==> src/rtl/midi_pkg.sv <==
// Shared MIDI definitions: baud timing, status-class constants, FSM state
// types and the status-byte-to-message-length decoder.
package midi_pkg;

   localparam int MIDI_BAUD_CLKS = 3200;

   localparam logic [7:0] NOTE_OFF     = 8'h80;
   localparam logic [7:0] NOTE_ON      = 8'h90;
   localparam logic [7:0] POLY_PRESS   = 8'hA0;
   localparam logic [7:0] CTRL_CHANGE  = 8'hB0;
   localparam logic [7:0] PROG_CHANGE  = 8'hC0;
   localparam logic [7:0] CHAN_PRESS   = 8'hD0;
   localparam logic [7:0] PITCH_BEND   = 8'hE0;
   localparam logic [7:0] SYS_MIN      = 8'hF0;
   localparam logic [7:0] SYS_TC_QF    = 8'hF1;
   localparam logic [7:0] SYS_SONG_POS = 8'hF2;
   localparam logic [7:0] SYS_SONG_SEL = 8'hF3;
   localparam logic [7:0] RT_MIN       = 8'hF8;

   typedef enum logic [1:0] {
      SEQ_IDLE,
      SEQ_POP,
      SEQ_SEND_BYTE,
      SEQ_DONE
   } seq_state_t;

   typedef enum logic [1:0] {
      BYTE_IDLE,
      BYTE_START,
      BYTE_DATA,
      BYTE_STOP
   } byte_state_t;

   // Total bytes on the wire for a message, status byte included.
   // SysEx is not supported, so F0/F7 and the other system bytes are singles.
   function automatic logic [1:0] msg_len(input logic [7:0] status);
      logic [1:0] len;
      len = 2'd1;
      if (status < SYS_MIN) begin
         if (status[7:4] == PROG_CHANGE[7:4] || status[7:4] == CHAN_PRESS[7:4])
            len = 2'd2;
         else
            len = 2'd3;
      end else if (status == SYS_SONG_POS) begin
         len = 2'd3;
      end else if (status == SYS_TC_QF || status == SYS_SONG_SEL) begin
         len = 2'd2;
      end
      return len;
   endfunction

endpackage

==> src/rtl/uart_tx_byte.sv <==
// One 8N1 UART frame per accepted byte. A new byte may be accepted in the
// last cycle of the stop bit so consecutive frames run with no idle gap.
module uart_tx_byte
   import midi_pkg::*;
#(
   parameter int CLKS_PER_BIT = MIDI_BAUD_CLKS
) (
   input  logic       clk,
   input  logic       reset,
   input  logic       start,
   input  logic [7:0] data,
   output logic       tx,
   output logic       done,
   output logic       ready
);

   localparam int BW = (CLKS_PER_BIT > 1) ? $clog2(CLKS_PER_BIT) : 1;
   localparam logic [BW-1:0] BAUD_LAST = BW'(CLKS_PER_BIT - 1);

   byte_state_t   state;
   logic [BW-1:0] baud_cnt;
   logic [3:0]    bit_cnt;
   logic [7:0]    shift_reg;
   logic          baud_last;

   assign baud_last = (baud_cnt == BAUD_LAST);
   assign done      = (state == BYTE_STOP) && baud_last;
   assign ready     = (state == BYTE_IDLE) || done;

   // Frame FSM: start bit, eight data bits LSB first, stop bit, each one baud period long.
   always_ff @(posedge clk or posedge reset) begin
      if (reset) begin
         state     <= BYTE_IDLE;
         baud_cnt  <= '0;
         bit_cnt   <= '0;
         shift_reg <= '0;
         tx        <= 1'b1;
      end else begin
         case (state)
            BYTE_IDLE: begin
               if (start) begin
                  state     <= BYTE_START;
                  baud_cnt  <= '0;
                  shift_reg <= data;
                  tx        <= 1'b0;
               end
            end
            BYTE_START: begin
               if (baud_last) begin
                  baud_cnt <= '0;
                  bit_cnt  <= '0;
                  state    <= BYTE_DATA;
                  tx       <= shift_reg[0];
               end else begin
                  baud_cnt <= baud_cnt + 1'b1;
               end
            end
            BYTE_DATA: begin
               if (baud_last) begin
                  baud_cnt <= '0;
                  if (bit_cnt == 4'd7) begin
                     state <= BYTE_STOP;
                     tx    <= 1'b1;
                  end else begin
                     bit_cnt   <= bit_cnt + 4'd1;
                     shift_reg <= {1'b0, shift_reg[7:1]};
                     tx        <= shift_reg[1];
                  end
               end else begin
                  baud_cnt <= baud_cnt + 1'b1;
               end
            end
            BYTE_STOP: begin
               if (baud_last) begin
                  baud_cnt <= '0;
                  if (start) begin
                     state     <= BYTE_START;
                     shift_reg <= data;
                     tx        <= 1'b0;
                  end else begin
                     state <= BYTE_IDLE;
                     tx    <= 1'b1;
                  end
               end else begin
                  baud_cnt <= baud_cnt + 1'b1;
               end
            end
            default: state <= BYTE_IDLE;
         endcase
      end
   end

endmodule

==> src/rtl/midi_tx.sv <==
// MIDI OUT transmitter: queues whole messages, applies running status and
// feeds the bytes of each message to the UART frame generator back to back.
module midi_tx
   import midi_pkg::*;
#(
   parameter int CLKS_PER_BIT   = MIDI_BAUD_CLKS,
   parameter int FIFO_DEPTH     = 4,
   parameter int RUNNING_STATUS = 1
) (
   input  logic        CLK100MHZ,
   input  logic        reset,
   input  logic        msg_valid,
   input  logic [23:0] msg_data,
   output logic        msg_ready,
   output logic        midi_out,
   output logic        busy,
   output logic        msg_err,
   output logic [15:0] msg_count
);

   localparam int PW = (FIFO_DEPTH > 1) ? $clog2(FIFO_DEPTH) : 1;
   localparam int CW = $clog2(FIFO_DEPTH + 1);

   logic [23:0]   fifo_mem [FIFO_DEPTH];
   logic [PW-1:0] wr_ptr;
   logic [PW-1:0] rd_ptr;
   logic [CW-1:0] fifo_cnt;
   logic          fifo_empty;
   logic          push;
   logic          pop;

   seq_state_t    seq_state;
   logic [23:0]   cur_msg;
   logic [1:0]    byte_idx;
   logic [1:0]    byte_len;
   logic [7:0]    rs_status;
   logic          rs_valid;
   logic          last_pending;

   logic [23:0]   head;
   logic [7:0]    head_status;
   logic          head_is_chan;
   logic          skip_status;
   logic [7:0]    cur_byte;
   logic          last_byte;
   logic          uart_start;
   logic          uart_done;
   logic          uart_ready;

   assign msg_ready  = (fifo_cnt != CW'(FIFO_DEPTH));
   assign fifo_empty = (fifo_cnt == '0);
   assign push       = msg_valid && msg_ready && msg_data[23];
   assign pop        = (seq_state == SEQ_POP);

   assign head         = fifo_mem[rd_ptr];
   assign head_status  = head[23:16];
   assign head_is_chan = (head_status < SYS_MIN);
   assign skip_status  = (RUNNING_STATUS != 0) && head_is_chan && rs_valid
                         && (rs_status == head_status);

   assign cur_byte   = (byte_idx == 2'd0) ? cur_msg[23:16] :
                       (byte_idx == 2'd1) ? cur_msg[15:8]  : cur_msg[7:0];
   assign last_byte  = (byte_idx == byte_len - 2'd1);
   assign uart_start = (seq_state == SEQ_SEND_BYTE) && uart_ready;

   assign busy = !fifo_empty || (seq_state != SEQ_IDLE) || !uart_ready || last_pending;

   // Message storage; no reset needed since occupancy is tracked separately.
   always_ff @(posedge CLK100MHZ) begin
      if (push)
         fifo_mem[wr_ptr] <= msg_data;
   end

   // FIFO pointers and occupancy; pointers wrap naturally at the power-of-two depth.
   always_ff @(posedge CLK100MHZ or posedge reset) begin
      if (reset) begin
         wr_ptr   <= '0;
         rd_ptr   <= '0;
         fifo_cnt <= '0;
      end else begin
         if (push)
            wr_ptr <= wr_ptr + 1'b1;
         if (pop)
            rd_ptr <= rd_ptr + 1'b1;
         if (push && !pop)
            fifo_cnt <= fifo_cnt + 1'b1;
         else if (pop && !push)
            fifo_cnt <= fifo_cnt - 1'b1;
      end
   end

   // Flag an offered message whose first byte is not a status byte.
   always_ff @(posedge CLK100MHZ or posedge reset) begin
      if (reset)
         msg_err <= 1'b0;
      else
         msg_err <= msg_valid && msg_ready && !msg_data[23];
   end

   // Sequencer: latch the head message, decide which bytes go out, hand them to the UART.
   always_ff @(posedge CLK100MHZ or posedge reset) begin
      if (reset) begin
         seq_state <= SEQ_IDLE;
         cur_msg   <= '0;
         byte_idx  <= '0;
         byte_len  <= 2'd1;
         rs_status <= '0;
         rs_valid  <= 1'b0;
      end else begin
         case (seq_state)
            SEQ_IDLE: begin
               if (!fifo_empty)
                  seq_state <= SEQ_POP;
            end
            SEQ_POP: begin
               cur_msg   <= head;
               byte_len  <= msg_len(head_status);
               byte_idx  <= skip_status ? 2'd1 : 2'd0;
               seq_state <= SEQ_SEND_BYTE;
               if (RUNNING_STATUS != 0) begin
                  if (head_is_chan) begin
                     rs_status <= head_status;
                     rs_valid  <= 1'b1;
                  end else if (head_status < RT_MIN) begin
                     rs_valid <= 1'b0;
                  end
               end
            end
            SEQ_SEND_BYTE: begin
               if (uart_ready) begin
                  if (last_byte)
                     seq_state <= SEQ_DONE;
                  else
                     byte_idx <= byte_idx + 2'd1;
               end
            end
            SEQ_DONE: begin
               seq_state <= fifo_empty ? SEQ_IDLE : SEQ_POP;
            end
            default: seq_state <= SEQ_IDLE;
         endcase
      end
   end

   // A message counts as transmitted once the stop bit of its final byte has finished.
   always_ff @(posedge CLK100MHZ or posedge reset) begin
      if (reset) begin
         last_pending <= 1'b0;
         msg_count    <= '0;
      end else begin
         if (uart_done && last_pending)
            msg_count <= msg_count + 16'd1;
         if (uart_start && last_byte)
            last_pending <= 1'b1;
         else if (uart_done)
            last_pending <= 1'b0;
      end
   end

   uart_tx_byte #(
      .CLKS_PER_BIT(CLKS_PER_BIT)
   ) u_uart_tx_byte (
      .clk   (CLK100MHZ),
      .reset (reset),
      .start (uart_start),
      .data  (cur_byte),
      .tx    (midi_out),
      .done  (uart_done),
      .ready (uart_ready)
   );

endmodule

==> config.mk <==
export PLATFORM = ihp-sg13g2
export DESIGN_NAME = midi_tx
export DESIGN_NICKNAME = d
export VERILOG_FILES = /design/src/rtl/midi_pkg.sv /design/src/rtl/uart_tx_byte.sv /design/src/rtl/midi_tx.sv
export SDC_FILE = /design/constraint.sdc
export NUM_CORES = 1
export LEC_CHECK = 0
export BUFFER_PORTS_ARGS = -buffer_cell sg13g2_buf_1
export CAP_MARGIN = 20
export CORE_MARGIN = 25
export CORE_UTILIZATION = 60
export DETAILED_ROUTE_END_ITERATION = 7
export GPL_TIMING_DRIVEN = 0
export MAX_ROUTING_LAYER = Metal4
export PLACE_DENSITY = 0.81
export SLEW_MARGIN = 20
export SYNTH_ARGS = -nofsm -noshare
export SYNTH_HDL_FRONTEND = slang
export SYNTH_SLANG_ARGS = --single-unit
==> constraint.sdc <==
create_clock -name CLK100MHZ -period 2.3 [get_ports CLK100MHZ]
set_clock_uncertainty 0.15 [all_clocks]
set_input_delay 0 -clock CLK100MHZ [delete_from_list [all_inputs] [get_ports CLK100MHZ]]
set_output_delay 0 -clock CLK100MHZ [all_outputs]
set_load 0.02 [all_outputs]
==> ihp-sg13g2_excerpts/config.mk <==
# Excerpt of ihp-sg13g2/config.mk
# A value set with ?= is a default, which the design's own settings replace.
export DONT_USE_CELLS += \
sg13g2_lgcp_1 \
sg13g2_sighold \
sg13g2_slgcp_1 \
sg13g2_dfrbp_2
export IO_PLACER_V ?= Metal2
export IO_PLACER_H ?= Metal3
export MIN_ROUTING_LAYER    ?= Metal2
export MAX_ROUTING_LAYER    ?= Metal5
==> ihp-sg13g2_excerpts/tech.lef <==
# Excerpt of ihp-sg13g2/lef/sg13g2_tech.lef
LAYER Metal2
  TYPE ROUTING ;
  DIRECTION VERTICAL ;
  PITCH 0.48 ;
  WIDTH 0.20 ;
END Metal2
LAYER Metal3
  TYPE ROUTING ;
  DIRECTION HORIZONTAL ;
  PITCH 0.42 ;
  WIDTH 0.20 ;
END Metal3
LAYER Metal4
  TYPE ROUTING ;
  DIRECTION VERTICAL ;
  PITCH 0.48 ;
  WIDTH 0.20 ;
END Metal4
LAYER Metal5
  TYPE ROUTING ;
  DIRECTION HORIZONTAL ;
  PITCH 0.42 ;
  WIDTH 0.20 ;
END Metal5
# Excerpt of ihp-sg13g2/lef/sg13g2_stdcell.lef
SITE CoreSite
  CLASS CORE ;
  SIZE 0.48 BY 3.78 ;
END CoreSite
==> ihp-sg13g2_excerpts/setRC.tcl <==
# Excerpt of ihp-sg13g2/setRC.tcl
# kohm/um and pF/um, for estimates until the routed wires are extracted.
set_layer_rc -layer Metal2 -resistance 2.53519E-03 -capacitance 1.69121E-04
set_layer_rc -layer Metal3 -resistance 1.54329E-03 -capacitance 1.82832E-04
set_layer_rc -layer Metal4 -resistance 6.31424E-04 -capacitance 1.66454E-04
set_layer_rc -layer Metal5 -resistance 6.84051E-04 -capacitance 8.57431E-05
set_wire_rc -signal -resistance 2.07259E-03 -capacitance 1.73072E-04
set_wire_rc -clock -resistance 2.48603E-03 -capacitance 1.44812E-04
==> ihp-sg13g2_excerpts/cells.lib <==
/* Excerpt of the cell library that the flow read, with its values unchanged. Cells: for some kinds
   of gate, the type with the most instances after synthesis (run 1). Some cells of the worst setup
   path after synthesis (run 1) are included. Some of that path's arcs have their delay table, in
   full. Of an arc's conditions, only those that set its delay on the path are kept. The other
   tables are samples, cut to their first index points. Everything else is left out. */
/* ihp-sg13g2/lib/sg13g2_stdcell_typ_1p20V_25C.lib */
library (sg13g2_stdcell_typ_1p20V_25C) {
  delay_model : table_lookup;
  capacitive_load_unit (1,pf);
  leakage_power_unit : "1pW";
  time_unit : "1ns";
  voltage_unit : "1V";
  nom_temperature : 25;
  nom_voltage : 1.2;
  operating_conditions (sg13g2_stdcell_typ_1p20V_25C) {
    process : 1;
    temperature : 25;
    voltage : 1.2;
  }
  lu_table_template (TIMING_DELAY_7x7ds1) {
    variable_1 : input_net_transition;
    variable_2 : total_output_net_capacitance;
  }
  power_lut_template (passive_POWER_7x1ds1) {
    variable_1 : input_transition_time;
  }
  cell (sg13g2_dfrbpq_1) {
    area : 48.9888;
    cell_leakage_power : 510.516;
    pin (Q) {
      direction : "output";
      function : "IQ";
    }
    pin (CLK) {
      direction : "input";
      capacitance : 0.00276968;
      rise_capacitance : 0.00296935;
      fall_capacitance : 0.00253673;
      internal_power () {
        rise_power (passive_POWER_7x1ds1) {
          index_1 ("0.0186, 0.0966, 0.174");
          values ( \
            "0.0110468, 0.0106605, 0.0106869" \
          );
        }
      }
    }
    pin (D) {
      direction : "input";
      capacitance : 0.00141962;
      rise_capacitance : 0.00140953;
      fall_capacitance : 0.00142972;
    }
    pin (RESET_B) {
      direction : "input";
      capacitance : 0.00508666;
      rise_capacitance : 0.00509659;
      fall_capacitance : 0.00507838;
    }
    ff (IQ,IQN) {
      clear : "RESET_B'";
      clocked_on : "CLK";
      next_state : "D";
    }
  }
  cell (sg13g2_mux2_1) {
    area : 18.144;
    cell_leakage_power : 246.339;
    pin (X) {
      direction : "output";
      function : "(!S*A0)+(S*A1)";
    }
    pin (A0) {
      direction : "input";
      capacitance : 0.00278055;
      rise_capacitance : 0.00282301;
      fall_capacitance : 0.00273808;
    }
    pin (A1) {
      direction : "input";
      capacitance : 0.00288461;
      rise_capacitance : 0.0029269;
      fall_capacitance : 0.00284232;
    }
    pin (S) {
      direction : "input";
      capacitance : 0.00505031;
      rise_capacitance : 0.00509659;
      fall_capacitance : 0.00500403;
    }
  }
  cell (sg13g2_nand2_1) {
    area : 7.2576;
    cell_leakage_power : 81.2456;
    pin (Y) {
      direction : "output";
      function : "!(A*B)";
    }
    pin (A) {
      direction : "input";
      capacitance : 0.00288593;
      rise_capacitance : 0.00292764;
      fall_capacitance : 0.00284422;
    }
    pin (B) {
      direction : "input";
      capacitance : 0.00297812;
      rise_capacitance : 0.00309603;
      fall_capacitance : 0.0028602;
    }
  }
  cell (sg13g2_nand4_1) {
    area : 10.8864;
    pin (Y) {
      direction : "output";
      function : "!(A*B*C*D)";
      timing () {
        related_pin : "C";
        timing_sense : negative_unate;
        timing_type : combinational;
        cell_fall (TIMING_DELAY_7x7ds1) {
          index_1 ("0.0186, 0.0966, 0.174, 0.3294, 0.6408, 1.263, 2.5074");
          index_2 ("0.001, 0.0234, 0.039, 0.0648, 0.108, 0.18, 0.3");
          values ( \
            "0.0791897, 0.257114, 0.379621, 0.581898, 0.920276, 1.48483, 2.42468", \
            "0.10484, 0.287102, 0.410026, 0.612881, 0.951772, 1.51633, 2.45636", \
            "0.122763, 0.31317, 0.436788, 0.639716, 0.978718, 1.5433, 2.48382", \
            "0.149237, 0.359991, 0.487556, 0.692292, 1.03187, 1.59691, 2.53813", \
            "0.184844, 0.43981, 0.57861, 0.793643, 1.13878, 1.70466, 2.64554", \
            "0.231357, 0.56474, 0.728882, 0.968928, 1.3381, 1.91894, 2.86522", \
            "0.305536, 0.750595, 0.96008, 1.24848, 1.67121, 2.30329, 3.28792" \
          );
        }
      }
    }
    pin (A) {
      direction : "input";
      capacitance : 0.00287103;
      rise_capacitance : 0.00290247;
      fall_capacitance : 0.00283958;
    }
    pin (B) {
      direction : "input";
      capacitance : 0.00301034;
      rise_capacitance : 0.00310698;
      fall_capacitance : 0.00291369;
    }
    pin (C) {
      direction : "input";
      capacitance : 0.00302907;
      rise_capacitance : 0.00313842;
      fall_capacitance : 0.00291972;
    }
    pin (D) {
      direction : "input";
      capacitance : 0.00299934;
      rise_capacitance : 0.00312127;
      fall_capacitance : 0.00287742;
    }
  }
  cell (sg13g2_o21ai_1) {
    area : 9.072;
    cell_leakage_power : 126.64;
    pin (Y) {
      direction : "output";
      function : "!((A1+A2)*B1)";
    }
    pin (A1) {
      direction : "input";
      capacitance : 0.00337155;
      rise_capacitance : 0.00346418;
      fall_capacitance : 0.00327892;
    }
    pin (A2) {
      direction : "input";
      capacitance : 0.0033406;
      rise_capacitance : 0.00352754;
      fall_capacitance : 0.00315366;
    }
    pin (B1) {
      direction : "input";
      capacitance : 0.00320963;
      rise_capacitance : 0.00329962;
      fall_capacitance : 0.00311964;
    }
  }
  cell (sg13g2_xor2_1) {
    area : 14.5152;
    pin (X) {
      direction : "output";
      function : "(A^B)";
      timing () {
        related_pin : "B";
        timing_sense : positive_unate;
        timing_type : combinational;
        when : "!A";
        cell_fall (TIMING_DELAY_7x7ds1) {
          index_1 ("0.0186, 0.0966, 0.174, 0.3294, 0.6408, 1.263, 2.5074");
          index_2 ("0.001, 0.0234, 0.039, 0.0648, 0.108, 0.18, 0.3");
          values ( \
            "0.0809645, 0.141876, 0.177067, 0.234528, 0.330408, 0.490294, 0.756544", \
            "0.112178, 0.174534, 0.210026, 0.267472, 0.363279, 0.522967, 0.78912", \
            "0.133433, 0.197358, 0.233275, 0.290774, 0.386687, 0.546587, 0.812502", \
            "0.163567, 0.230612, 0.266597, 0.324382, 0.420676, 0.5805, 0.846538", \
            "0.203263, 0.277128, 0.313833, 0.37142, 0.467291, 0.6271, 0.893498", \
            "0.253888, 0.337879, 0.376417, 0.43392, 0.530161, 0.689753, 0.955462", \
            "0.313236, 0.417072, 0.460775, 0.52154, 0.618794, 0.779204, 1.04564" \
          );
        }
      }
    }
    pin (A) {
      direction : "input";
      capacitance : 0.00574527;
      rise_capacitance : 0.00581365;
      fall_capacitance : 0.00567688;
    }
    pin (B) {
      direction : "input";
      capacitance : 0.00513561;
      rise_capacitance : 0.00521677;
      fall_capacitance : 0.00505445;
    }
  }
}
# Cells and area after synthesis (run 1), for the excerpt's cell types
# synth_cells_by_type
lib_cell,count,area_um2
dfrbpq_1,187,9160.9
mux2_1,143,2594.6
nand2_1,52,377.4
o21ai_1,45,408.2
nand4_1,12,130.6
xor2_1,10,145.2
other types (27),248,2937.5
all cells,697,15754.4

# Slew, load and delay along the worst setup path after synthesis (run 1)
# No wires, ideal clock.
# synth_launch
kind,flip-flop to flip-flop
launch_clock_arrival_ns,0.0000
# synth_arcs
lib_cell,pins,edges,in_slew_ns,output_load_pF,cell_delay_ns,t_out_ns
dfrbpq_1,CLK to Q,rise to rise,0.0000,0.0027,0.1522,0.1522
buf_2,A to X,rise to rise,0.0235,0.0140,0.0784,0.2306
buf_4,A to X,rise to rise,0.0405,0.0639,0.1342,0.3648
buf_4,A to X,rise to rise,0.0792,0.0911,0.1778,0.5426
mux4_1,S0 to X,rise to fall,0.1051,0.0128,0.2797,0.8222
xor2_1,B to X,fall to fall,0.0686,0.0030,0.1066,0.9288
nor3_1,B to Y,fall to rise,0.0488,0.0031,0.1002,1.0290
nand4_1,C to Y,rise to fall,0.0836,0.0030,0.1164,1.1454
a221oi_1,A2 to Y,fall to rise,0.0777,0.0014,0.1452,1.2907
# synth_path_end
t_arrival_ns,1.2907
required_time_ns,2.0116
slack_ns,0.7210

==> impl_metrics.prom, run 1 <==
# TYPE chip_impl_metric gauge
chip_impl_info{name="outcome",value="finished with violations"} 1
chip_impl_info{name="violated_checks",value="max-fanout violations"} 1
chip_impl_metric{name="buffer_ports.inserted",unit=""} 46
chip_impl_metric{name="routed_vias",unit=""} 6054
chip_impl_info{name="cts_root_buf",value="buf_8"} 1
chip_impl_metric{name="setup_viol_count_final",unit=""} 0
chip_impl_metric{name="synth.avg_cell_area",unit="µm²"} 22.6
chip_impl_metric{name="grt_start_max_net_pins",unit=""} 17
chip_impl_metric{name="initial_antenna_violation_count",unit=""} 0
chip_impl_info{name="synth_top_cell_by_area",value="dfrbpq_1"} 1
chip_impl_metric{name="htree_levels",unit=""} 5
chip_impl_metric{name="synth.distinct_cells",unit=""} 33
chip_impl_info{name="largest_register",value="fifo_mem"} 1
chip_impl_metric{name="worst_ep_required",unit="ns"} 2.38
chip_impl_metric{name="combinationalPowerShare",unit="%"} 12.3
chip_impl_metric{name="tritoncts_num_sinks",unit=""} 187
chip_impl_metric{name="fp.dieH",unit="µm"} 212
chip_impl_metric{name="grt_use_metal4",unit="%"} 0.253
chip_impl_metric{name="core-area",unit="µm²"} 25600
chip_impl_metric{name="net_switching_power",unit="W"} 0.00178
chip_impl_metric{name="grt.overflow.total",unit=""} 0
chip_impl_metric{name="number_of_max_fanout_violations_in_the_final_report",unit=""} 1
chip_impl_metric{name="cp_max_fo",unit=""} 8
chip_impl_info{name="grt-busiest-layer",value="Metal2"} 1
chip_impl_metric{name="placedCellCount",unit=""} 882
chip_impl_metric{name="first_iter_violations",unit=""} 386
chip_impl_metric{name="yosys.area.top_type_share",unit="%"} 58.1
chip_impl_metric{name="drcViolationCount",unit=""} 0
chip_impl_metric{name="die-area",unit="µm²"} 45000
chip_impl_metric{name="cts_made_buffers",unit=""} 49
chip_impl_metric{name="worst_ir_drop_vdd",unit="V"} 0.00893
chip_impl_metric{name="fin_tns_setup",unit="ns"} 0
chip_impl_metric{name="design.final.nets",unit=""} 989
chip_impl_metric{name="hold_ws",unit="ns"} 0.0780
chip_impl_metric{name="floorplan.initialDensity",unit="%"} 61.5
chip_impl_metric{name="filler_cell_count",unit=""} 975
chip_impl_metric{name="maxClockFrequency",unit="GHz"} 0.448
chip_impl_metric{name="tap-cell-count",unit=""} 0
chip_impl_metric{name="use_metal3",unit="%"} 12.5
chip_impl_metric{name="netlist_instances",unit=""} 697
chip_impl_metric{name="finish.instance_area",unit="µm²"} 19100
chip_impl_metric{name="io-pin-count",unit=""} 47
chip_impl_metric{name="number_of_flip_flops_in_the_largest_register",unit=""} 96
chip_impl_metric{name="synth_area",unit="µm²"} 15800
chip_impl_metric{name="switching_share",unit="%"} 17.5
chip_impl_metric{name="maxSlewViolCount",unit=""} 0
chip_impl_metric{name="power.static_leakage",unit="nW"} 564
chip_impl_metric{name="clkPwrFrac",unit="%"} 30.1
chip_impl_metric{name="timing.final.hold_violations",unit=""} 0
chip_impl_metric{name="cellInternalPower",unit="W"} 0.00839
chip_impl_info{name="reg_top3",value="fifo_mem (96), cur_msg (24), msg_count (16)"} 1
chip_impl_metric{name="worst_ep_arrival_time",unit="ns"} 2.31
chip_impl_metric{name="count_of_maximum_capacitance_violations",unit=""} 0
chip_impl_info{name="grt_setup_unrepaired",value="false"} 1
chip_impl_metric{name="post_drt_via_cell_ratio",unit=""} 6.27
chip_impl_metric{name="antenna-diode-count",unit=""} 0
chip_impl_metric{name="detail_route.wirelength",unit="µm"} 27500
chip_impl_metric{name="synth_warnings",unit=""} 1
chip_impl_metric{name="detail_route.first_pass.iterations",unit=""} 4
chip_impl_metric{name="groute.layer.metal2.usage",unit="%"} 21.6
chip_impl_metric{name="finalWeightedCongestion",unit=""} 0.645
chip_impl_info{name="hp-class",value="in -> reg"} 1
chip_impl_metric{name="fin_crit_sh",unit="%"} 97.0
chip_impl_metric{name="number_of_storage_elements_in_the_synthesis_netlist",unit=""} 187
chip_impl_metric{name="final_core_util",unit="%"} 74.5
chip_impl_info{name="setup.worst_path.end_class",value="flop"} 1
chip_impl_metric{name="worst_slew_margin_rel",unit="%"} 83.8
chip_impl_metric{name="seq_area_frac_synth",unit="%"} 58.1
chip_impl_info{name="cts_tree",value="built"} 1
chip_impl_metric{name="fp.dieW",unit="µm"} 212
chip_impl_metric{name="core.rowCount",unit=""} 42
chip_impl_metric{name="post_route_cells_drive_above_1_share",unit="%"} 7.88
chip_impl_metric{name="clk_latency",unit="ns"} 0.38
chip_impl_metric{name="place_hpwl",unit="µm"} 19900
chip_impl_metric{name="area_post_placement",unit="µm²"} 17100
chip_impl_metric{name="p_per_area",unit="nW/µm²"} 533
chip_impl_metric{name="globalRouteTotalUtil",unit="%"} 11.5
chip_impl_metric{name="first_pass_grt_wire_length",unit="µm"} 44100
chip_impl_metric{name="areaGrowthSynthToFinish",unit="%"} 21.2
chip_impl_info{name="startpoint_type",value="flop"} 1
chip_impl_metric{name="clock_pin_slew_worst_setup_and_hold_paths",unit="ns"} 0.03
chip_impl_metric{name="first_global_vias",unit=""} 6455
chip_impl_metric{name="remaining_number_of_nets_flagged_by_the_antenna_check_after_routing",unit=""} 0
chip_impl_metric{name="finalWorstPathRequiredPeriod",unit="ns"} 2.23
chip_impl_metric{name="mean_routed_wirelength_per_cell",unit="µm"} 28.4
chip_impl_metric{name="p_seq_share",unit="%"} 57.6
chip_impl_metric{name="clk_path_buf_depth",unit=""} 3
chip_impl_info{name="synth_top_cells_by_area",value="dfrbpq_1, mux2_1, mux4_1, o21ai_1, xnor2_1"} 1
chip_impl_metric{name="layout_cells_excl_fill",unit=""} 965
chip_impl_metric{name="tightest_slew",unit="ns"} 0.406
chip_impl_info{name="path_class",value="reg -> reg"} 1
timing repair:
action                                  in CTS  in global routing
hold endpoints to repair                   107                  0
setup buffers                                0                  2
gates resized for setup                      2                  0
hold buffers                                27                  0
endpoints found under the setup margin       8                  1
through the flow:
stage               setup slack [ns]  total power, W
floorplan                      0.371         0.00673
global placement              -0.184         0.00698
detailed placement            -0.228         0.00708
CTS                           0.0834          0.0102
global route                  0.0212          0.0105
finish                        0.0688          0.0102
power by group through the flow:
stage               logic (W)  registers [W]  clock network [W]
floorplan            0.000957        0.00578                  0
global placement      0.00113        0.00585                  0
detailed placement    0.00120        0.00589                  0
CTS                   0.00125        0.00586            0.00308
global route          0.00136        0.00592            0.00323
finish                0.00125        0.00586            0.00306
per-layer routing:
metal   wire length, µm  part of all wire, %
Metal2            15300                   56
Metal3            11400                   42
Metal4              777                  2.8
Metal5                0                    0
final timing paths:
check	start	end	slack (ns)	cells past startpoint
worst max register to register	rd_ptr[0]$_DFFE_PP0P_	byte_idx[0]$_DFFE_PP0P_	0.07	10
worst max-delay path	rd_ptr[0]$_DFFE_PP0P_	byte_idx[0]$_DFFE_PP0P_	0.07	10
worst min-delay path	msg_data[19]	fifo_mem[1][19]$_DFFE_PP_	0.08	3
worst min register to register	u_uart_tx_byte.bit_cnt[3]$_DFFE_PP0P_	u_uart_tx_byte.bit_cnt[3]$_DFFE_PP0P_	0.13	1
min in group asynchronous	reset	rs_status[5]$_DFFE_PP0P_	0.28	4
max in group asynchronous	reset	cur_msg[8]$_DFFE_PP0P_	1.07	6
critical path, cell delays in order, from the launching register on:
cell,delay (ns)
dfrbpq_1,0.17
buf_2,0.09
buf_4,0.11
buf_2,0.17
buf_4,0.17
buf_2,0.22
mux4_1,0.35
xor2_1,0.12
nor3_1,0.14
nand4_1,0.21
a221oi_1,0.18
area by class of cell:
type,instances,area (µm²),share of cell area (%)
buffer,43,376,1.97
tie,96,697,3.65
sequential,187,9160,48.0
timing repair buffer,119,1110,5.83
clock buffer,49,1500,7.88
inverter,17,92.5,0.485
clock inverter,5,27.2,0.143
multi-input combinational,449,6120,32.1
cells in the mapped netlist (all sizes together):
library cell	number
nand2	52
a221oi	3
mux2	143
xor2	10
and4	1
nand3	26
nor2b	7
xnor2	27
a22oi	1
nor3	8
nand4	12
dfrbpq	187
or2	10
nor2	25
buf	43
and3	2
tiehi	1
o21ai	45
or4	2
nor4	2
nand2b	14
nand3b	1
a21o	4
inv	17
and2	4
mux4	20
a21oi	30
placed cells by master, fill, tap and decap left out, drive strengths merged, types with 4 or more instances in the layout:
master       instances
a21o                 4
a21oi               30
and2                 4
buf                184
dfrbpq             187
dlygate4sd3         27
inv                 22
mux2               143
mux4                20
nand2               52
nand2b              14
nand3               26
nand4               12
nor2                25
nor2b                7
nor3                 8
o21ai               45
or2                 10
tiehi               96
xnor2               27
xor2                10
logic make-up (layout without fill, tap and decap cells):
| logic type | count (synthesis) | in the layout | synth area share, % |
|---|---|---|---|
| flops | 187 | 187 | 58.1 |
| simple gates | 166 | 166 | 9.13 |
| mux | 163 | 163 | 21.3 |
| compound gates | 83 | 83 | 4.99 |
| buf+inv | 60 | 233 | 2.97 |
| xor+xnor | 37 | 37 | 3.41 |
| other cells | 1 | 96 | 0.0461 |
Note: power is estimated with default switching activity, not from simulation.
==> run 2, diff against run 1 <==
- CORE_UTILIZATION: 60 -> 30
- PLACE_DENSITY: 0.81 -> 0.45
- clock period: 2.3 -> 2.9 ns (I/O delays scaled with it)
==> impl_metrics.prom, run 2 (same netlist as run 1, synthesis figures left out) <==
# TYPE chip_impl_metric gauge
chip_impl_info{name="outcome",value="finished with violations"} 1
chip_impl_info{name="violated_checks",value="max-fanout violations"} 1
chip_impl_metric{name="routed_vias",unit=""} 5672
chip_impl_metric{name="worst_ep_arrival_time",unit="ns"} 2.65
chip_impl_metric{name="worst_ir_drop_vdd",unit="V"} 0.0127
chip_impl_metric{name="grt.overflow.total",unit=""} 0
chip_impl_metric{name="buffer_ports.inserted",unit=""} 46
chip_impl_info{name="crit_start",value="rd_ptr[0]$_DFFE_PP0P_"} 1
chip_impl_metric{name="count_of_maximum_capacitance_violations",unit=""} 0
chip_impl_metric{name="die-area",unit="µm²"} 77900
chip_impl_info{name="timing.critical_path.cells",value="buf_2 -> buf_4 -> buf_1 -> buf_4 -> buf_1 -> buf_2 -> buf_1 -> mux4_1 -> mux2_1"} 1
chip_impl_metric{name="finalWeightedCongestion",unit=""} 0.594
chip_impl_metric{name="multi_input_comb_area",unit="µm²"} 6120
chip_impl_metric{name="remaining_number_of_nets_flagged_by_the_antenna_check_after_routing",unit=""} 0
chip_impl_metric{name="tritoncts_num_sinks",unit=""} 187
chip_impl_info{name="largest_register",value="fifo_mem"} 1
chip_impl_metric{name="first_pass_grt_wire_length",unit="µm"} 43600
chip_impl_metric{name="power.static_leakage",unit="nW"} 2160
chip_impl_metric{name="number_of_flip_flops_in_the_largest_register",unit=""} 96
chip_impl_metric{name="floorplan.initialDensity",unit="%"} 30.4
chip_impl_metric{name="mean_routed_wirelength_per_cell",unit="µm"} 29.4
chip_impl_metric{name="filler_cell_count",unit=""} 3213
chip_impl_metric{name="core-area",unit="µm²"} 51800
chip_impl_info{name="cts_tree",value="built"} 1
chip_impl_metric{name="io-pin-count",unit=""} 47
chip_impl_metric{name="post_cts_hold_buffer_count",unit=""} 28
chip_impl_info{name="critPathSlowestCell",value="buf_1"} 1
chip_impl_metric{name="worst_slew_margin_rel",unit="%"} 83.3
chip_impl_info{name="reg_top3",value="fifo_mem (96), cur_msg (24), msg_count (16)"} 1
chip_impl_metric{name="drcViolationCount",unit=""} 0
chip_impl_info{name="setup.worst_path.end_class",value="flop"} 1
chip_impl_info{name="grt_setup_unrepaired",value="false"} 1
chip_impl_metric{name="design.final.nets",unit=""} 989
chip_impl_metric{name="fin_tns_setup",unit="ns"} 0
chip_impl_metric{name="cts_setup_buffers",unit=""} 0
chip_impl_metric{name="p_per_area",unit="nW/µm²"} 422
chip_impl_metric{name="first_iter_violations",unit=""} 218
chip_impl_metric{name="areaGrowthSynthToFinish",unit="%"} 21.2
chip_impl_metric{name="cp_max_fo",unit=""} 8
chip_impl_info{name="path_class",value="reg -> reg"} 1
chip_impl_metric{name="finalWorstPathRequiredPeriod",unit="ns"} 2.54
chip_impl_metric{name="tightest_slew",unit="ns"} 0.419
chip_impl_info{name="worst_r2r_startpoint",value="rd_ptr[0]$_DFFE_PP0P_"} 1
chip_impl_metric{name="number_of_max_fanout_violations_in_the_final_report",unit=""} 1
chip_impl_metric{name="detail_route.first_pass.iterations",unit=""} 4
chip_impl_info{name="startpoint_type",value="flop"} 1
chip_impl_metric{name="sequential_cell_area",unit="µm²"} 9160
chip_impl_info{name="layout_common_cells",value="dfrbpq_1, mux2_1, buf_1"} 1
chip_impl_info{name="layout.cells.most_common",value="dfrbpq_1"} 1
chip_impl_metric{name="initial_antenna_violation_count",unit=""} 0
chip_impl_info{name="most_repeated_library_cell_on_the_critical_path",value="buf_1"} 1
chip_impl_metric{name="place_hpwl",unit="µm"} 21000
chip_impl_metric{name="fin_crit_sh",unit="%"} 87.4
chip_impl_info{name="cts_root_buf",value="buf_8"} 1
chip_impl_metric{name="fp.dieH",unit="µm"} 279
chip_impl_metric{name="maxSlewViolCount",unit=""} 0
chip_impl_metric{name="grt_start_max_net_pins",unit=""} 17
chip_impl_metric{name="detail_route.wirelength",unit="µm"} 28400
chip_impl_info{name="hp-class",value="in -> reg"} 1
chip_impl_metric{name="timing.final.hold_violations",unit=""} 0
chip_impl_metric{name="maxClockFrequency",unit="GHz"} 0.394
chip_impl_info{name="worstHoldStart",value="msg_data[10]"} 1
chip_impl_metric{name="core.rowCount",unit=""} 60
chip_impl_metric{name="htree_levels",unit=""} 5
chip_impl_metric{name="crit_path_max_incr_delay",unit="ns"} 0.36
chip_impl_metric{name="worst_ep_required",unit="ns"} 3.01
chip_impl_metric{name="clk_path_buf_depth",unit=""} 3
chip_impl_metric{name="post_cts_resize_count",unit=""} 0
chip_impl_metric{name="first_global_vias",unit=""} 6305
chip_impl_metric{name="post_route_cells_drive_above_1_share",unit="%"} 7.67
chip_impl_metric{name="post_drt_via_cell_ratio",unit=""} 5.88
chip_impl_metric{name="clock_pin_slew_worst_setup_and_hold_paths",unit="ns"} 0.03
chip_impl_metric{name="placedCellCount",unit=""} 883
chip_impl_metric{name="clk_latency",unit="ns"} 0.38
chip_impl_metric{name="antenna-diode-count",unit=""} 0
chip_impl_metric{name="fp.dieW",unit="µm"} 279
chip_impl_metric{name="setup_viol_count_final",unit=""} 0
chip_impl_metric{name="tap-cell-count",unit=""} 0
chip_impl_metric{name="cts_made_buffers",unit=""} 49
chip_impl_metric{name="globalRouteTotalUtil",unit="%"} 6.82
chip_impl_metric{name="layout_cells_excl_fill",unit=""} 965
-- run 2: cell count changes in the layout (fill, tap and decap cells not counted), sizes merged --
| cell | before | now |
|---|---|---|
| buf | 184 | 183 |
| dlygate4sd3 | 27 | 28 |
-- run 2: layout make-up --
type,count,area share [%]
flip-flops and latches,187,48.0
inverters,17,0.485
tie cells,96,3.65
plain buffers,43,1.97
multi-input cells,449,32.0
clock buffers,49,7.88
clock inverters,5,0.143
repair buffers,119,5.85
-- run 2: power by group --
group          total (W)  switching, W  internal (W)
Combinational   0.000970      0.000362      0.000608
Sequential       0.00462      0.000224       0.00440
Clock            0.00246      0.000813       0.00164
Total            0.00805       0.00140       0.00665
-- run 2: critical path, delay by kind of cell (launching register included) --
kind / cells / cell delay [ns]
buffers and inverters: 7 / 1.63
multiplexers: 2 / 0.47
flip-flops: 1 / 0.17
-- run 2: final timing paths --
check	to	slack, ns	cells past startpoint
hold reg to reg	u_uart_tx_byte.bit_cnt[3]$_DFFE_PP0P_	0.13	1
min in group asynchronous	wr_ptr[0]$_DFFE_PP0P_	0.34	4
max in group asynchronous	cur_msg[0]$_DFFE_PP0P_	1.40	7
setup / recovery	cur_msg[1]$_DFFE_PP0P_	0.36	9
setup reg to reg	cur_msg[1]$_DFFE_PP0P_	0.36	9
hold / removal	fifo_mem[3][10]$_DFFE_PP_	0.07	3
-- run 2: routing by layer --
| metal | GRT usage (%) | routed length (µm) | vias to the layer above |
|---|---|---|---|
| Metal4 | 0 | 296 | 0 |
| Metal1 | - | - | 3071 |
| Metal5 | - | 0 | - |
| Metal3 | 8.38 | 13300 | 37 |
| Metal2 | 11.7 | 14800 | 2564 |
-- run 2: through the flow --
| stage | area (µm²) | utilization (%) | hold slack [ns] | power, W | setup slack, ns |
|---|---|---|---|---|---|
| after floorplan | 16400 | - | -0.0941 | 0.00534 | 0.971 |
| after global placement | 16800 | 32.4 | -0.00331 | 0.00560 | 0.0900 |
| after detailed placement | 17100 | 33.0 | 0.000746 | 0.00562 | 0.295 |
| after CTS | 19100 | 36.8 | 0.0444 | 0.00814 | 0.287 |
| after global routing | 19100 | 36.8 | 0.0296 | 0.00839 | 0.190 |
| final | 19100 | 36.8 | 0.0707 | 0.00805 | 0.365 |
==> run 3, diff against run 2 <==
- CORE_ASPECT_RATIO: unset -> 0.8
==> impl_metrics.prom, run 3 (same netlist as run 1, synthesis figures left out) <==
# TYPE chip_impl_metric gauge
chip_impl_metric{name="number_of_max_fanout_violations_in_the_final_report",unit=""} 1
chip_impl_metric{name="first_pass_grt_wire_length",unit="µm"} 43600
chip_impl_info{name="timing.critical_path.cells",value="buf_2 -> buf_4 -> buf_1 -> buf_4 -> buf_1 -> buf_2 -> buf_1 -> mux4_1 -> mux2_1"} 1
chip_impl_metric{name="worst_slew_margin_rel",unit="%"} 82.8
chip_impl_metric{name="detail_route.wirelength",unit="µm"} 28100
chip_impl_metric{name="globalRouteTotalUtil",unit="%"} 6.73
chip_impl_metric{name="routed_vias",unit=""} 5671
chip_impl_metric{name="die-area",unit="µm²"} 78100
chip_impl_info{name="largest_register",value="fifo_mem"} 1
chip_impl_metric{name="clk_latency",unit="ns"} 0.37
chip_impl_metric{name="fin_tns_setup",unit="ns"} 0
chip_impl_metric{name="post_route_cells_drive_above_1_share",unit="%"} 7.68
chip_impl_info{name="reg_top3",value="fifo_mem (96), cur_msg (24), msg_count (16)"} 1
chip_impl_metric{name="initial_antenna_violation_count",unit=""} 0
chip_impl_metric{name="clk_path_buf_depth",unit=""} 3
chip_impl_metric{name="finish.instance_area",unit="µm²"} 19100
chip_impl_metric{name="antenna-diode-count",unit=""} 0
chip_impl_metric{name="buffer_ports.inserted",unit=""} 46
chip_impl_info{name="outcome",value="finished with violations"} 1
chip_impl_metric{name="tightest_slew",unit="ns"} 0.431
chip_impl_metric{name="grt_start_max_net_pins",unit=""} 17
chip_impl_metric{name="worst_ep_required",unit="ns"} 3.01
chip_impl_metric{name="power.static_leakage",unit="nW"} 2130
chip_impl_metric{name="fp.dieW",unit="µm"} 306
chip_impl_metric{name="finalWorstPathRequiredPeriod",unit="ns"} 2.56
chip_impl_metric{name="crit_path_max_incr_delay",unit="ns"} 0.37
chip_impl_metric{name="cp_max_fo",unit=""} 8
chip_impl_metric{name="cts_made_buffers",unit=""} 49
chip_impl_metric{name="cts_setup_buffers",unit=""} 0
chip_impl_metric{name="worst_ir_drop_vdd",unit="V"} 0.00391
chip_impl_metric{name="clock_pin_slew_worst_setup_and_hold_paths",unit="ns"} 0.03
chip_impl_metric{name="drcViolationCount",unit=""} 0
chip_impl_metric{name="finalWeightedCongestion",unit=""} 0.581
chip_impl_metric{name="p_per_area",unit="nW/µm²"} 422
chip_impl_metric{name="core-area",unit="µm²"} 51200
chip_impl_metric{name="first_global_vias",unit=""} 6418
chip_impl_info{name="grt_setup_unrepaired",value="false"} 1
chip_impl_metric{name="timing.final.hold_violations",unit=""} 0
chip_impl_metric{name="mean_routed_wirelength_per_cell",unit="µm"} 29.2
chip_impl_metric{name="detail_route.first_pass.iterations",unit=""} 4
chip_impl_metric{name="setup_viol_count_final",unit=""} 0
chip_impl_metric{name="tritoncts_num_sinks",unit=""} 187
chip_impl_info{name="cts_tree",value="built"} 1
chip_impl_metric{name="post_drt_via_cell_ratio",unit=""} 5.89
chip_impl_metric{name="design.final.nets",unit=""} 987
chip_impl_info{name="most_repeated_library_cell_on_the_critical_path",value="buf_1"} 1
chip_impl_metric{name="count_of_maximum_capacitance_violations",unit=""} 0
chip_impl_info{name="path_class",value="reg -> reg"} 1
chip_impl_metric{name="htree_levels",unit=""} 5
chip_impl_metric{name="areaGrowthSynthToFinish",unit="%"} 21.0
chip_impl_info{name="cts_root_buf",value="buf_8"} 1
chip_impl_metric{name="remaining_number_of_nets_flagged_by_the_antenna_check_after_routing",unit=""} 0
chip_impl_info{name="layout_common_cells",value="dfrbpq_1, mux2_1, buf_1"} 1
chip_impl_metric{name="number_of_flip_flops_in_the_largest_register",unit=""} 96
chip_impl_metric{name="fp.dieH",unit="µm"} 255
chip_impl_info{name="critPathSlowestCell",value="buf_1"} 1
chip_impl_info{name="setup.worst_path.end_class",value="flop"} 1
chip_impl_metric{name="io-pin-count",unit=""} 47
chip_impl_metric{name="place_hpwl",unit="µm"} 20800
chip_impl_metric{name="grt.overflow.total",unit=""} 0
chip_impl_metric{name="tap-cell-count",unit=""} 0
chip_impl_metric{name="core.rowCount",unit=""} 53
chip_impl_metric{name="first_iter_violations",unit=""} 118
chip_impl_info{name="startpoint_type",value="flop"} 1
chip_impl_metric{name="maxSlewViolCount",unit=""} 0
chip_impl_metric{name="fin_crit_sh",unit="%"} 88.2
chip_impl_metric{name="maxClockFrequency",unit="GHz"} 0.391
chip_impl_info{name="layout.cells.most_common",value="dfrbpq_1"} 1
chip_impl_metric{name="worst_ep_arrival_time",unit="ns"} 2.66
chip_impl_info{name="violated_checks",value="max-fanout violations"} 1
chip_impl_metric{name="area_post_placement",unit="µm²"} 17100
chip_impl_metric{name="floorplan.initialDensity",unit="%"} 30.8
chip_impl_info{name="hp-class",value="in -> async"} 1
-- run 3: changes by cell type in the layout (fill, tap and decap cells not counted), sizes merged --
cell,previous run,this run
dlygate4sd3,28,26
-- run 3: report_power, final --
group | switching [W] | internal, W | total (W)
clock network | 0.000820 | 0.00164 | 0.00246
registers | 0.000215 | 0.00440 | 0.00461
logic | 0.000359 | 0.000606 | 0.000965
-- run 3: through the flow --
stage | hold WS (ns) | std cells | power (W) | util [%] | worst slack, ns
after global placement | 0.0898 | 838 | 0.00560 | 32.8 | 0.0721
final | 0.0245 | 963 | 0.00804 | 37.3 | 0.342
after CTS | 0.0483 | 963 | 0.00813 | 37.3 | 0.294
after global routing | 0.0589 | 963 | 0.00837 | 37.3 | 0.190
after detailed placement | 0.0858 | 883 | 0.00561 | 33.4 | 0.309
after floorplan | -0.0941 | 792 | 0.00534 | - | 0.971
-- run 3: worst paths after layout --
path | start | to | slack [ns] | depth (start not counted)
setup reg to reg | rd_ptr[0]$_DFFE_PP0P_ | cur_msg[2]$_DFFE_PP0P_ | 0.34 | 9
min in group CLK100MHZ | msg_data[8] | fifo_mem[1][8]$_DFFE_PP_ | 0.08 | 3
hold / removal | reset | msg_count[9]$_DFFE_PP0P_ | 0.02 | 4
max in group asynchronous | reset | cur_msg[15]$_DFFE_PP0P_ | 1.95 | 6
setup / recovery | rd_ptr[0]$_DFFE_PP0P_ | cur_msg[2]$_DFFE_PP0P_ | 0.34 | 9
hold reg to reg | u_uart_tx_byte.bit_cnt[3]$_DFFE_PP0P_ | u_uart_tx_byte.bit_cnt[3]$_DFFE_PP0P_ | 0.12 | 1
-- run 3: final cells by class --
class	count	area, µm²
Sequential cell	187	9160
Clock buffer	49	1500
Clock inverter	5	27.2
Multi-Input combinational cell	449	6120
Inverter	17	92.5
Fill cell	3141	32100
Buffer	43	376
Timing Repair Buffer	117	1090
Tie cell	96	697
-- run 3: what timing repair did --
item                                    CTS  global route
resized for setup                         0             0
endpoints found under the setup margin    0             0
endpoints found under the hold margin    98             0
hold buffers                             26             0
-- run 3: metal layers --
| metal | vias to the layer above | global-route usage, % | routed length, µm |
|---|---|---|---|
| Metal1 | 3071 | - | - |
| Metal2 | 2590 | 10.3 | 13700 |
| Metal3 | 10 | 9.20 | 14300 |
| Metal4 | 0 | 0 | 27 |
| Metal5 | - | - | 0 |
-- run 3: critical path, delay by kind of cell, from the launching register on --
family	cells	cell delay, ns
buffers and inverters	7	1.63
DFF	1	0.17
muxes	2	0.47
